`src/rtl/ifu_prefetch.sv`:
```
// rtl/ifu_prefetch.sv - instruction prefetch unit with DEPTH-entry buffer
//
// Fetches sequential 32-bit instruction words over a single-outstanding bus
// and queues {inst, pc} pairs for the core.
//
// Ports:
//   clock, reset          single clock, asynchronous active-high reset
//   io_reqValid/io_addr   bus request (held until io_respValid)
//   io_respValid/io_rdata bus response
//   redirect/redirect_pc  flush buffer and restart fetch at redirect_pc
//   respValid/respReady   head-of-buffer handshake; inst/inst_pc are the head
//   count                 buffer occupancy
//   perf_fetch/perf_drop  push / discarded-response counters
//
// Optional feature macro: IFU_PREFETCH_PERF_EN enables the perf counters;
// without it perf_fetch and perf_drop are tied to zero.
module ifu_prefetch #(
  parameter int          DEPTH    = 4,
  parameter logic [31:0] RESET_PC = 32'h8000_0000
) (
  input  logic                         clock,
  input  logic                         reset,
  input  logic                         io_respValid,
  input  logic [31:0]                  io_rdata,
  output logic [31:0]                  io_addr,
  output logic                         io_reqValid,
  input  logic                         redirect,
  input  logic [31:0]                  redirect_pc,
  input  logic                         respReady,
  output logic                         respValid,
  output logic [31:0]                  inst,
  output logic [31:0]                  inst_pc,
  output logic [$clog2(DEPTH+1)-1:0]   count,
  output logic [31:0]                  perf_fetch,
  output logic [31:0]                  perf_drop
);

  localparam int CW = $clog2(DEPTH + 1);
  localparam int PW = $clog2(DEPTH);

  typedef enum logic [1:0] {S_IDLE, S_WAIT, S_DROP} state_t;

  state_t        state_q, state_d;
  logic [31:0]   fetch_pc_q, fetch_pc_d;
  logic [31:0]   req_addr_q, req_addr_d;
  logic [CW-1:0] count_q, count_d;
  logic [PW-1:0] head_q, tail_q;
  logic [31:0]   inst_mem [DEPTH];
  logic [31:0]   pc_mem   [DEPTH];

  logic          push, pop, drop;
  logic [31:0]   push_pc;

  always_comb begin
    state_d     = state_q;
    fetch_pc_d  = fetch_pc_q;
    req_addr_d  = req_addr_q;
    io_reqValid = 1'b0;
    io_addr     = req_addr_q;
    push        = 1'b0;
    push_pc     = req_addr_q;
    drop        = 1'b0;
    case (state_q)
      S_IDLE: begin
        io_addr = fetch_pc_q;
        // Issue decision uses registered occupancy: a pop from full costs one bubble.
        if (!redirect && count_q != CW'(DEPTH)) begin
          io_reqValid = 1'b1;
          req_addr_d  = fetch_pc_q;
          push_pc     = fetch_pc_q;
          if (io_respValid) begin
            push       = 1'b1;
            fetch_pc_d = fetch_pc_q + 32'd4;
          end else begin
            state_d = S_WAIT;
          end
        end
      end
      S_WAIT: begin
        io_reqValid = 1'b1;
        if (io_respValid) begin
          state_d = S_IDLE;
          if (redirect) begin
            drop = 1'b1;
          end else begin
            push       = 1'b1;
            fetch_pc_d = fetch_pc_q + 32'd4;
          end
        end else if (redirect) begin
          state_d = S_DROP;
        end
      end
      S_DROP: begin
        // Stale request still in flight: swallow its response.
        io_reqValid = 1'b1;
        if (io_respValid) begin
          drop    = 1'b1;
          state_d = S_IDLE;
        end
      end
      default: state_d = S_IDLE;
    endcase
    if (redirect) fetch_pc_d = redirect_pc;
    if (reset) io_reqValid = 1'b0;
  end

  assign respValid = (count_q != '0) && !redirect;
  assign pop       = respValid && respReady;
  assign inst      = inst_mem[head_q];
  assign inst_pc   = pc_mem[head_q];
  assign count     = count_q;

  always_comb begin
    count_d = count_q + CW'(push) - CW'(pop);
    if (redirect) count_d = '0;
  end

  always_ff @(posedge clock or posedge reset) begin
    if (reset) begin
      state_q    <= S_IDLE;
      fetch_pc_q <= RESET_PC;
      req_addr_q <= RESET_PC;
      count_q    <= '0;
      head_q     <= '0;
      tail_q     <= '0;
    end else begin
      state_q    <= state_d;
      fetch_pc_q <= fetch_pc_d;
      req_addr_q <= req_addr_d;
      count_q    <= count_d;
      if (redirect) begin
        head_q <= '0;
        tail_q <= '0;
      end else begin
        if (push) tail_q <= tail_q + PW'(1);
        if (pop)  head_q <= head_q + PW'(1);
      end
    end
  end

  // Storage needs no reset; occupancy alone defines validity.
  always_ff @(posedge clock) begin
    if (push && !redirect) begin
      inst_mem[tail_q] <= io_rdata;
      pc_mem[tail_q]   <= push_pc;
    end
  end

`ifdef IFU_PREFETCH_PERF_EN
  logic [31:0] perf_fetch_q, perf_drop_q;

  always_ff @(posedge clock or posedge reset) begin
    if (reset) begin
      perf_fetch_q <= '0;
      perf_drop_q  <= '0;
    end else begin
      if (push && !redirect) perf_fetch_q <= perf_fetch_q + 32'd1;
      if (drop)              perf_drop_q  <= perf_drop_q + 32'd1;
    end
  end

  assign perf_fetch = perf_fetch_q;
  assign perf_drop  = perf_drop_q;
`else
  logic unused_perf;
  assign unused_perf = drop;
  assign perf_fetch  = '0;
  assign perf_drop   = '0;
`endif

endmodule

```
`config.mk`:
```
export PLATFORM = ihp-sg13g2
export DESIGN_NAME = ifu_prefetch
export DESIGN_NICKNAME = d
export VERILOG_FILES = /design/src/rtl/ifu_prefetch.sv
export SDC_FILE = /design/constraint.sdc
export NUM_CORES = 1
export LEC_CHECK = 0
export BUFFER_PORTS_ARGS = -buffer_cell sg13g2_buf_1
export CAP_MARGIN = 0
export CORE_MARGIN = 35
export CORE_UTILIZATION = 62
export DETAILED_ROUTE_END_ITERATION = 10
export PLACE_DENSITY = 0.92
export REMOVE_ABC_BUFFERS = 1
export SLEW_MARGIN = 40
export SYNTH_ARGS = -nofsm -noshare
export SYNTH_HDL_FRONTEND = slang
export SYNTH_SLANG_ARGS = --single-unit
```
`constraint.sdc`:
```
create_clock -name clock -period 5.3 [get_ports clock]
set_clock_uncertainty 0.05 [all_clocks]
set_input_delay 0.53 -clock clock [delete_from_list [all_inputs] [get_ports clock]]
set_output_delay 0.53 -clock clock [all_outputs]
set_load 0.01 [all_outputs]
```
==> summary.md, run 1 <==
The clock latency reported for the late side of the worst-skew pair is 0.31 ns, and the clock input transition at the sequential cells of the worst setup and hold paths is 0.03 ns. The mean cell area of the mapped netlist is 21.8 um2. The number of global-route vias before repair is 11,219. In this run, post-CTS repair resized a total of 0 instances.

The start point of the worst hold path was pc_mem[0][7]. The congestion estimate from routability-driven global placement came to 0.565. Global routing used 9.22% of the available tracks. The yosys synthesis warning count was 1.

The number of antenna violations at the first check in global routing came out at 0. The tools report the deepest level of the CTS H-tree as 3. Die width: 283 um. In this design, the critical path's most frequently occurring cell is sg13g2_buf_1.

The share of the clock period used by the worst path was 51.8%. The number of filler instances in the final layout is 1,625. The number of cells on the worst reg-to-reg path is 11. The global-route wire length before repair is 86,500 um, and the proportion of power drawn by flip-flops and latches is 57.4%. Based on the critical path, the design can be clocked at up to 0.364 GHz. In this run the tool buffered the top-level ports with 169 buffer cells. The setup total negative slack was 0 ns. The commonest cells after synthesis are sg13g2_dfrbpq_1 (329), sg13g2_mux2_1 (167), sg13g2_buf_1 (108). In this run the clock root is driven by a sg13g2_buf_8.

sg13g2_dfrbpq_1 is the most common cell in the netlist. After synthesis the netlist holds a flip-flop and latch count of 329. The maximum cell stage delay along the critical path came out at 0.65 ns.

The critical path arrival was 2.88 ns. The run gives 5.43 ns as the required time at the worst-slack endpoint. In this run the worst path has a maximum fanout of 8. Summing the sequential cell areas from Yosys gives 57.4% of the chip area.

The area of the multi-input gates was 10,100 um2. The classification of the worst-slack hold path was register to register. The pre-antenna-repair detailed-routing pass consisted of 6 iterations. Synthesized area: 28,100 um2.

The number of hold violations in the final report was 0; the area occupied by registers was 16,100 um2. CTS saw 329 sinks. The post-detailed-route count of antenna-violating nets was 0; the number of buffers and inverters on the critical path was 6. The initial utilization of the core area, before any placement, comes to 63.5%.

For this run the aggregate overflow at the end of global routing stands at 0. Across all hold checks on the routed design, the worst slack comes to 0.230 ns. Setup violations remaining at the end of the flow were counted as 0. Kind of cell adding the most delay to the critical path: buffers and inverters. The area growth from synthesis to layout is 18.8%. In this run, the number of DRC markers left after iteration 0 of detailed routing was 630. The power share of the clock group is 28.7%. STA classifies the critical path endpoint as a register. TritonCTS built the clock tree. The floorplan step defined a die boundary enclosing 79,900 um2. The synthesized design spends more area on one cell type than any other, namely sg13g2_dfrbpq_1.

The I/O pin count was 234; the area of the core was 44,200 um2. From bottom edge to top edge, the die measures 283 um. The placed wire-length estimate after detailed placement is 45,400 um. After synthesis, the cell types taking the most area are sg13g2_dfrbpq_1 (57%), sg13g2_mux2_1 (11%), sg13g2_mux4_1 (8.7%). For this design the total switching power over the nets is 1.50 mW. The run gives 1,287 as the count of mapped cells out of synthesis.

The smallest clock period supported by the final layout is computed as 2.75 ns. The netlist uses 36 different library cells. In the final layout, the share of cells above drive strength 1 is 3.48%. The worst max-slew margin expressed relative to the limit is 67.4%. The internal power consumption is 6.16 mW.

Hold-critical path endpoint: pc_mem[0][7]. The post-route worst setup slack is 2.55 ns, and the worst hold path cell count is 2. The number of tap cells added at floorplan is 0. The measured slew at the worst slew-check pin was 0.817 ns; the final count of pins violating max slew was 0. For the number of buffers created by CTS, the log shows 51.

The worst setup path is launched from an input pin. The worst setup path is of the input pin to register kind. Launch instance of the worst register-to-register path: count[1]. After clock tree synthesis, the setup repair step added 0 buffers. VDD sags by at most 0.00377 V. Tracing the worst setup path back leads to its startpoint at redirect.

For the total wirelength of the detailed-routed design, the log shows 57,800 um. The via count is 10,573, and the switching fraction of total power is 19.6%. The number of max-fanout violations in the final report came out at 0.

Dividing the detail-routed wire length by the instance count gives 32.5 um. The critical path goes through buf_1 > nor3_1 > a22oi_1 > nor4_1 > buf_1 > buf_1 > buf_1 > buf_1 > buf_1 > nor2_1 > a21oi_1. In this run the deepest clock path goes through 3 buffers. In this run the static leakage power is 938 nW. For this design the ratio of total power to cell area is 230 nW/um2.

Dividing the detail-routed via count by the number of cells gives 5.93. The endpoint identified for the worst register-to-register timing path is pc_mem[1][27]. Max-cap violations in this run came to 0. At the placement stage, the worst setup path has a slack of 2.26 ns. The initialized floorplan defines 55 standard-cell rows. The count of nets after finishing was 1,845.

The DRC violation count after routing was 0; the power share of the combinational group was 14.0%. In this run the register-to-register setup slack is 2.64 ns. The run gives 0 as the count of antenna diodes in the layout.

The flow ran to the end, and the final reports show no timing, DRC or antenna violations. Setup repair after global routing left no endpoint under its margin. Of the post-synthesis cell area, the dominant cell type holds 57.4%. The number of hold buffers added after CTS was 0.

Among all flip-flop cells after synthesis, the most frequent one is sg13g2_dfrbpq_1. The pin count of the biggest net entering global routing came out at 9. The worst-path cell with the longest stage delay is sg13g2_nor4_1.
kinds of logic after synthesis:
| group | count (synthesis) | synth area share [%] |
|---|---|---|
| AOI/OAI and AO/OA | 195 | 6.34 |
| xor gates and xnor gates | 34 | 1.76 |
| buffers and inverters | 214 | 6.47 |
| DFF | 329 | 57.4 |
| muxes | 231 | 19.5 |
| other | 2 | 0.0517 |
| and+or+nand+nor | 282 | 8.45 |
power by group through the flow:
stage,Clock (mW),Combinational (mW),Sequential (mW)
after CTS,2.20,1.08,4.39
after floorplan,0,0.767,4.35
final,2.20,1.07,4.39
after global routing,2.28,1.19,4.43
after global placement,0,1.02,4.38
after detailed placement,0,1.07,4.41
sequential cells by signal (all words and copies together) (netlist names):
register and count:
inst_mem 128, pc_mem 128, fetch_pc_q 32, req_addr_q 32
count 3, head_q 2, state_q 2, tail_q 2
per-stage QoR:
step	utilization (%)	instances	instance area (um2)	total power, mW
floorplan	-	1431	28800	5.12
detailed placement	69.9	1723	30900	5.48
CTS	75.4	1782	33300	7.67
global placement	69.9	1723	30900	5.40
global route	75.4	1782	33300	7.90
finish	75.4	1782	33300	7.66
per-layer routing:
metal	vias up	routed length [um]	GRT usage, %
Metal1	5404	-	-
Metal2	4949	31500	23.4
Metal3	220	25100	14.3
Metal4	0	1310	0.0158
Metal5	-	0	0
cell usage in the layout, fill, tap and decap left out, types with 3 or more instances in the layout:
cell type	count
sg13g2_nand2b_1	5
sg13g2_a21oi_1	96
sg13g2_and3_1	3
sg13g2_nand3_1	16
sg13g2_xnor2_1	8
sg13g2_inv_1	41
sg13g2_mux4_1	64
sg13g2_dfrbpq_1	329
sg13g2_nand4_1	16
sg13g2_nor3_1	4
sg13g2_xor2_1	26
sg13g2_nor2_1	73
sg13g2_buf_16	49
sg13g2_buf_8	9
sg13g2_nand2_1	98
sg13g2_tiehi	256
sg13g2_nand3b_1	4
sg13g2_mux2_1	167
sg13g2_nor2b_1	35
sg13g2_and2_1	11
sg13g2_a22oi_1	3
sg13g2_o21ai_1	95
sg13g2_buf_1	292
sg13g2_and4_1	5
sg13g2_nor4_1	5
sg13g2_tielo	64
worst max-delay path by stage:
stage                                end  slack, ns  cells after the start
final                      pc_mem[1][27]       2.55                     11
after global routing        pc_mem[1][3]       2.31                     11
after CTS                       inst[30]       2.53                      7
after detailed placement   pc_mem[1][27]       2.26                     11
after global placement     pc_mem[1][29]       2.42                     11
after floorplan           inst_mem[1][0]      -0.66                      5
cell type report:
class	count	share of cell area, %
multi-input cells	742	30.3
repair buffers	292	6.36
flip-flops and latches	329	48.4
inverters	40	0.653
tie cells	320	6.97
clock buffers	58	7.31
clock inverters	1	0.0163
worst reg2reg max path: cells and delay by family (launching register included):
kind | cells | stage delay (ns)
AND/OR/NAND/NOR | 4 | 0.91
flip-flops | 1 | 0.25
buffers and inverters | 5 | 1.01
AO/OA/AOI/OAI | 2 | 0.30
No activity file was read; power rests on OpenSTA's default activity.
==> run 2, diff against run 1 <==
--- a/config.mk
+++ b/config.mk
@@ -5,12 +5,13 @@
 export SDC_FILE = /design/constraint.sdc
 export NUM_CORES = 1
 export LEC_CHECK = 0
+export ABC_AREA = 1
 export BUFFER_PORTS_ARGS = -buffer_cell sg13g2_buf_1
 export CAP_MARGIN = 0
 export CORE_MARGIN = 35
-export CORE_UTILIZATION = 62
+export CORE_UTILIZATION = 57
 export DETAILED_ROUTE_END_ITERATION = 10
-export PLACE_DENSITY = 0.92
+export PLACE_DENSITY = 0.86
 export REMOVE_ABC_BUFFERS = 1
 export SLEW_MARGIN = 40
 export SYNTH_ARGS = -nofsm -noshare
==> constraint.sdc (replaced) <==
create_clock -name clock -period 2.8 [get_ports clock]
set_clock_uncertainty 0.05 [all_clocks]
set_input_delay 0.28 -clock clock [delete_from_list [all_inputs] [get_ports clock]]
set_output_delay 0.28 -clock clock [all_outputs]
set_load 0.01 [all_outputs]
==> summary.md, run 2 <==
The tools report the aggregate global-route resource usage as 9.56% (+0.34 points). The leading cell type by number of instances after synthesis was sg13g2_dfrbpq_1. The library cells used most frequently in the layout, excluding fill and tap cells, are sg13g2_buf_1 (359), sg13g2_dfrbpq_1 (328), sg13g2_a21oi_1 (304). The logs give 676 (+7.3%) for the number of design-rule violations left by the first detailed-router iteration and 1 (unchanged) for the yosys synthesis warning count.

The worst hold slack across all endpoints was 0.0850 ns (-0.145 ns). The worst hold path cell count works out to 3 (+1). Leaving out fill and tap cells, the most frequent cell in the layout is sg13g2_buf_1. The number of filler instances in the final layout was 2,104 (+29%). The proportion of netlist area held by the largest area contributor was 57.3% (-0.18 points). The number of antenna violations at the first check in global routing was 0 (unchanged); the clock input transition at the sequential cells of the worst setup and hold paths was 0.03 ns (about the same). The first-pass iteration count of the detailed router was 5 (-1).

The tools report the total global routing overflow as 0 (unchanged). The post-detailed-route count of antenna-violating nets is 0 (unchanged). The run gives 0 (unchanged) as the total of hold buffers inserted after clock tree synthesis. The kind of cell adding the most delay to the critical path was simple AND/OR/NAND/NOR gates.

For the global-route wire length before repair, the log shows 96,300 um (+11%). The nature of the critical path endpoint was a register. The area of the core is 48,600 um2 (+10%), and the largest voltage drop on the vdd net is 0.00751 V (+99%). The worst-case clock buffer depth is 3 (unchanged), and the starting density of the core is 57.9% (-5.6 points). The simple-gate area share of the yosys netlist was 11.4% (+3.0 points); the critical path arrival was 2.99 ns (+0.11 ns). The count of nets after finishing is 2,253 (+22%), and the total wirelength of the detailed-routed design is 64,500 um (+12%). The tools report the deepest level of the CTS H-tree as 3 (unchanged).

The combinational family with the most area after synthesis is compound AO/OA/AOI/OAI gates. In the final layout, the registers with the most flip-flops are inst_mem x128, pc_mem x128. The clock latency reported for the late side of the worst-skew pair was 0.33 ns (+0.02 ns). For the synthesized area, the log shows 28,200 um2 (+0.32%). The number of buffers created by CTS is 51 (unchanged). The die width was 292 um (+3.4%); the required time at the worst-slack endpoint was 2.96 ns (-2.47 ns). The number of buffers and inverters on the critical path is 2 (-4), and the number of hold violations in the final report is 0 (unchanged). By area the synthesized netlist is led by sg13g2_dfrbpq_1 (57%), sg13g2_a21oi_1 (9.8%), sg13g2_mux2_1 (8.0%). The critical path goes through nand2_2 > nor3_2 > nand4_1 > nor3_2 > nand4_1 > buf_2 > nor3_2 > nand4_1 > nor3_2 > nand3_1 > buf_4 > nor3_2 > nand3_1 > nor3_2 > nand2_2 > nand2_2 > nand3_1 > nand2_1 > nand2_2. The mean cell area of the mapped netlist is 17.1 um2 (-22%). The most used cell along the critical path is sg13g2_nor3_2. The total die area is 85,400 um2 (+6.8%), and the count of clock tree sinks is 329 (unchanged). The run gives 48,900 um (+7.6%) as the placed wire-length estimate after detailed placement. For the count of antenna diodes in the layout, the log shows 0 (unchanged). Summed over all instances, the cell type with the most area after synthesis is sg13g2_dfrbpq_1. The power per cell area is 528 nW/um2 (+130%). TritonCTS built the clock tree.

The number of tap cells added at floorplan was 0 (unchanged). The depth of the worst register-to-register path is 19 (+8), and the via count is 13,090 (+24%). The number of vias per cell works out to 5.98 (+0.74%).

The DRC violation count after routing was 0 (unchanged); the static power due to leakage was 1140 nW (+21%). The final estimated routing congestion in global placement was 0.570 (+0.78%). Based on the critical path, the design can be clocked at up to 0.353 GHz. Dividing the final minimum period by the clock period gives 101%. The average wire per cell in the routed design works out to 29.5 um (-9.2%). The clock period minus worst slack was 2.84 ns. The number of max-fanout violations in the final report is 0 (unchanged), and the overall die height is 292 um (+3.4%). The worst-path cell with the longest stage delay is sg13g2_nand4_1. Count of final setup violators: 1 (+1).

The total chip power came out at 18.0 mW (+140%). The largest fanout on the critical path was 4 (-4); the final count of pins violating max slew was 0 (unchanged). The post-synthesis mux area share was 7.99% (-11 points). I/O pin count: 234 (unchanged). The maximum cell stage delay along the critical path was 0.29 ns (-0.36 ns); the total stage count of the critical path was 19 (+8). The complex-gate fraction of the synthesized area was 15.5% (+9.2 points); the cell row count was 58 (+5.5%).

In this run the clock root is driven by a sg13g2_buf_8. Share of final-layout standard cells stronger than drive strength 1: 3.97% (+0.49 points). Dominant synthesized flop cell: sg13g2_dfrbpq_1. The measured slew at the worst slew-check pin works out to 0.431 ns (-0.386 ns). The number of storage elements in the synthesis netlist is 329 (unchanged). The tools report the number of global-route vias before repair as 13,145 (+17%).

The xor/xnor cell area share of the yosys netlist works out to 0.619% (-1.1 points). The flow ran to the end, but the final reports show violations. Ranked by instance count, the synthesized netlist is headed by sg13g2_dfrbpq_1 (329), sg13g2_a21oi_1 (304), sg13g2_buf_1 (209). The portion of the post-synthesis area used by sequential elements is 57.3% (-0.18 points), and the number of standard cells in the final layout excluding fillers is 2,190 (+23%). Post-route worst setup slack: -0.0368 ns (-2.59 ns). The kind of start point of the critical path was a register. The count of input and output buffers is 169 (unchanged), and the number of distinct library cell variants in the gate-level netlist after synthesis is 27 (-25%). The tools report the pin count of the biggest net entering global routing as 9 (unchanged). Count of mapped cells out of synthesis: 1,648 (+28%).

The checks that failed: setup timing. In this run the worst hold path is classified as input pin to register. The area growth from synthesis to layout is 21.3%. The reported max-cap violation count was 0 (unchanged); the worst max-slew margin expressed relative to the limit was 82.8% (+15 points). The type of the worst setup path was register to register.

For the number of instances in the placed design, the log shows 2,115 (+23%).
[run 2: what timing repair did]
action | in CTS | in global routing
pin swaps | 1 | 14
setup endpoints to repair | 2 | 5
setup buffers | 2 | 14
resized for setup | 0 | 1
[run 2: area by class of cell]
cell class | instances | area, um2 | area share (%)
Sequential cell | 329 | 16100 | 47.2
Clock inverter | 1 | 5.44 | 0.0159
Timing Repair Buffer | 375 | 2770 | 8.12
Inverter | 87 | 477 | 1.40
Tie cell | 320 | 2320 | 6.80
Multi-Input combinational cell | 1020 | 10000 | 29.3
Clock buffer | 58 | 2430 | 7.13
[run 2: cell families after synthesis]
family	count (synthesis)
xor gates and xnor gates	12
muxes	124
AOI/OAI and AO/OA	462
other	2
and+or+nand+nor	422
DFF	329
buffers and inverters	297
[run 2: worst register-to-register path, delay by kind of cell, from the launching register on]
family                 cells  stage delay, ns
buffers and inverters      2            0.25
flip-flops                 1            0.20
AND/OR/NAND/NOR           17            2.24
[run 2: metal layers]
| layer | up-vias | GRT usage [%] | wire length [um] |
|---|---|---|---|
| Metal1 | 6507 | - | - |
| Metal2 | 6078 | 23.6 | 32900 |
| Metal3 | 500 | 15.3 | 28700 |
| Metal4 | 5 | 0.0496 | 2880 |
| Metal5 | - | 0 | 45 |
[run 2: final timing paths]
| kind | endpoint | start | slack [ns] |
|---|---|---|---|
| max reg2reg | fetch_pc_q[31] | fetch_pc_q[3] | -0.04 |
| max in group asynchronous | req_addr_q[16] | reset | 1.69 |
| min | fetch_pc_q[0] | redirect_pc[0] | 0.09 |
| min reg2reg | inst_mem[0][22] | inst_mem[0][22] | 0.25 |
| min in group asynchronous | fetch_pc_q[26] | reset | 0.31 |
| max | fetch_pc_q[31] | fetch_pc_q[3] | -0.04 |
[run 2: through the flow]
stage	area (um2)	util, %	setup TNS, ns	worst slack [ns]
2_1_floorplan	28900	-	-608.27	-2.41
3_3_place_gp	31600	64.9	0	0.198
3_5_place_dp	31600	64.9	0	0.0295
4_1_cts	34000	70.0	0	0.0829
5_1_grt	34100	70.2	-0.508	-0.151
6_report	34100	70.2	-0.0368	-0.0368
[run 2: power by group]
group	internal [mW]	switching, mW
combinational	1.58	2.70
clock	2.76	1.41
sequential	8.88	0.696
total	13.2	4.80
==> run 3, diff against run 2 <==
--- a/config.mk
+++ b/config.mk
@@ -8,10 +8,11 @@
 export ABC_AREA = 1
 export BUFFER_PORTS_ARGS = -buffer_cell sg13g2_buf_1
 export CAP_MARGIN = 0
+export CORE_ASPECT_RATIO = 1.4
 export CORE_MARGIN = 35
-export CORE_UTILIZATION = 57
+export CORE_UTILIZATION = 62
 export DETAILED_ROUTE_END_ITERATION = 10
-export PLACE_DENSITY = 0.86
+export PLACE_DENSITY = 0.92
 export REMOVE_ABC_BUFFERS = 1
 export SLEW_MARGIN = 40
 export SYNTH_ARGS = -nofsm -noshare
==> constraint.sdc (replaced) <==
create_clock -name clock -period 3.6 [get_ports clock]
set_clock_uncertainty 0.05 [all_clocks]
set_input_delay 0.36 -clock clock [delete_from_list [all_inputs] [get_ports clock]]
set_output_delay 0.36 -clock clock [all_outputs]
set_load 0.01 [all_outputs]
==> summary.md, run 3 (synthesis results as in run 2) <==
The area growth from synthesis to layout is 20.2%. The power per cell area is 414 nW/um2 (-22%). The tools report the total length of routed Metal4 wires as 4340 um (+51%).

Leaving out fill and tap cells, the most frequent cell in the layout is sg13g2_buf_1. The number of antenna violations at the first check in global routing came out at 0 (unchanged). The run gives 10.4% (+0.86 points) as the aggregate global-route resource usage. The overall die height was 322 um (+10%). The logs give 0 (unchanged) for the reported max-cap violation count and 0 (unchanged) for the number of hold violations in the final report. The maximum operating frequency is 0.305 GHz (-14%). The switching power came out at 3.72 mW (-22%). The most used cell along the critical path is sg13g2_nor3_2. The run gives 0 (unchanged) as the count of antenna diodes in the layout.

The share of final-layout standard cells stronger than drive strength 1 works out to 3.48% (-0.49 points). The worst hold slack across all endpoints is 0.164 ns (+0.0788 ns), and the post-detailed-route count of antenna-violating nets is 0 (unchanged). The total chip power came out at 14.0 mW (-22%). The worst setup path is launched from a register.

The run gives 234 (unchanged) as the I/O pin count. The largest registers in the layout are inst_mem x128, pc_mem x128. Number of buffers created by CTS: 51 (unchanged). The count of final setup violators came out at 0 (-1). For the number of global-route vias before repair, the log shows 12,950 (-1.5%). Among all stages on the critical path, the largest delay is contributed by sg13g2_nand4_1.

The critical path arrival was 3.43 ns (+0.44 ns); the clock input transition at the sequential cells of the worst setup and hold paths was 0.03 ns (about the same). The number of instances resized during post-cts repair was 0 (unchanged); the pin count of the biggest net entering global routing was 9 (unchanged). The tools report the total wirelength of the detailed-routed design as 65,300 um (+1.2%). For the worst-case clock buffer depth, the log shows 3 (unchanged).

Wire length on Metal3: 26,600 um (-7.5%). For the via count, the log shows 13,140 (+0.38%). The run gives 5 (unchanged) as the first-pass iteration count of the detailed router. The total placed instance area came out at 31,400 um2 (-0.54%). The largest fanout on the critical path was 5 (+1); the static power due to leakage was 888 nW (-22%). The tools report the cell row count as 65 (+12%).

DRC violation count after routing: 0 (unchanged). TritonCTS built the clock tree. The total of hold buffers inserted after clock tree synthesis was 0 (unchanged). The count of input and output buffers is 169 (unchanged). The tools report the post-CTS setup-driven buffer insertion count as 0 (-2).

The maximum cell stage delay along the critical path was 0.32 ns (+0.03 ns); the post-route Metal2 wirelength was 34,400 um (+4.6%). The worst setup path is captured at a register. The tools report the number of design-rule violations left by the first detailed-router iteration as 1,017 (+50%). Classification of the worst-slack hold path: input pin to register.

The share of the clock period used by the worst path was 91.1% (-10 points). The worst setup path is of the register to register kind. The final count of pins violating max slew was 0 (unchanged). The tools report the total global routing overflow as 0 (unchanged). The run gives 76.1% (-6.7 points) as the worst max-slew margin expressed relative to the limit. The flow ran to the end, and the final reports show no timing, DRC or antenna violations. The total die area is 80,600 um2 (-5.7%), and the clock period minus worst slack is 3.28 ns (+0.443 ns).

Traced cell by cell, the critical path runs through nand2_2 > nor3_2 > nand4_1 > nor3_2 > nand4_1 > nor3_2 > nand4_1 > nor3_2 > nand3_1 > nor3_2 > nand3_1 > nor3_2 > nand2_2 > nand2_2 > nand3_1 > nand2_1 > nand2_2. The tools report the area of the core as 44,200 um2 (-9.0%). The count of nets after finishing came out at 2,217 (-1.6%). The measured slew at the worst slew-check pin came out at 0.599 ns (+0.169 ns).

Root buffer cell: sg13g2_buf_8. The logs give 50,000 um (+2.3%) for the placed wire-length estimate after detailed placement and 53.3% (+0.2 points) for the proportion of power drawn by flip-flops and latches. The run gives 0.00507 V (-33%) as the largest voltage drop on the vdd net. The final estimated routing congestion in global placement is 0.560 (-1.8%), and the average wire per cell in the routed design is 30.3 um (+2.9%). The die width came out at 250 um (-14%).

The number of instances in the placed design is 2,095 (-0.95%), and the global-route wire length before repair is 97,600 um (+1.3%). Setup repair after global routing left no endpoint under its margin. The tools report the deepest level of the CTS H-tree as 3 (unchanged). The number of vias per cell was 6.10 (+2.1%); the count of clock tree sinks was 329 (unchanged). Number of standard cells in the final layout excluding fillers: 2,154 (-1.6%). The power share of the clock group was 23.1% (about the same); the number of tap cells added at floorplan was 0 (unchanged).

Switching fraction of total power: 26.6% (-0.034 points). The number of max-fanout violations in the final report was 0 (unchanged); the clock latency reported for the late side of the worst-skew pair was 0.31 ns (-0.02 ns). The starting density of the core was 63.7% (+5.8 points).

The logs give 10.3 mW (-22%) for the internal power consumption and 1,741 (-17%) for the number of filler instances in the final layout. Required time at the worst-slack endpoint: 3.75 ns (+0.79 ns). Leaving out fill and tap cells, the most frequent cells in the layout are sg13g2_buf_1 (334), sg13g2_dfrbpq_1 (329), sg13g2_a21oi_1 (304). The final non-filler cell area came out at 33,800 um2 (-0.87%). The power share of the combinational group was 23.7% (about the same).
-- run 3: cell types whose count changed in the layout (fill, tap and decap cells not counted), sizes merged --
cell	delta
buf	-36
-- run 3: layout make-up --
type                       instances  area (um2)  share of cell area (%)
timing repair buffer             339        2470                    7.31
inverter                          87         477                    1.41
multi-input combinational       1020       10000                    29.6
sequential                       329       16100                    47.6
clock buffer                      58        2430                    7.19
clock inverter                     1        5.44                  0.0161
tie                              320        2320                    6.86
-- run 3: power groups by stage --
stage          sequential, mW  combinational, mW  clock (mW)
2_1_floorplan            7.34               2.12           0
3_3_place_gp             7.39               3.10           0
3_5_place_dp             7.46               3.27           0
4_1_cts                  7.44               3.34        3.23
5_1_grt                  7.54               3.71        3.36
6_report                 7.45               3.31        3.23
-- run 3: routing by layer --
layer / vias to the layer above / global-route usage [%] / part of all wire [%]
Metal4: 7 / 0.944 / 6.6
Metal3: 576 / 14.7 / 41
Metal2: 6121 / 27.4 / 53
Metal5: - / 0 / 0.057
Metal1: 6436 / - / -
-- run 3: final timing paths --
| check | start | endpoint | slack, ns | cells after the start |
|---|---|---|---|---|
| worst max-delay path | fetch_pc_q[2] | fetch_pc_q[31] | 0.32 | 17 |
| worst min-delay path | redirect_pc[0] | fetch_pc_q[0] | 0.16 | 3 |
| worst max register to register | fetch_pc_q[2] | fetch_pc_q[31] | 0.32 | 17 |
| worst min register to register | inst_mem[1][5] | inst_mem[1][5] | 0.25 | 2 |
| max in group asynchronous | reset | req_addr_q[26] | 2.18 | 6 |
| min in group asynchronous | reset | fetch_pc_q[8] | 0.46 | 3 |
-- run 3: per-stage QoR --
step                      worst slack, ns  setup TNS, ns  util [%]
after floorplan                     -1.69        -350.79         -
after global placement              0.740              0      71.0
after detailed placement            0.464              0      71.0
after CTS                           0.376              0      76.5
after global routing               0.0247              0      76.5
final                               0.320              0      76.5
-- run 3: worst max-delay path, delay by kind of cell (launching register included) --
| family | cells | cell delay, ns |
|---|---|---|
| DFF | 1 | 0.21 |
| and+or+nand+nor | 17 | 2.90 |
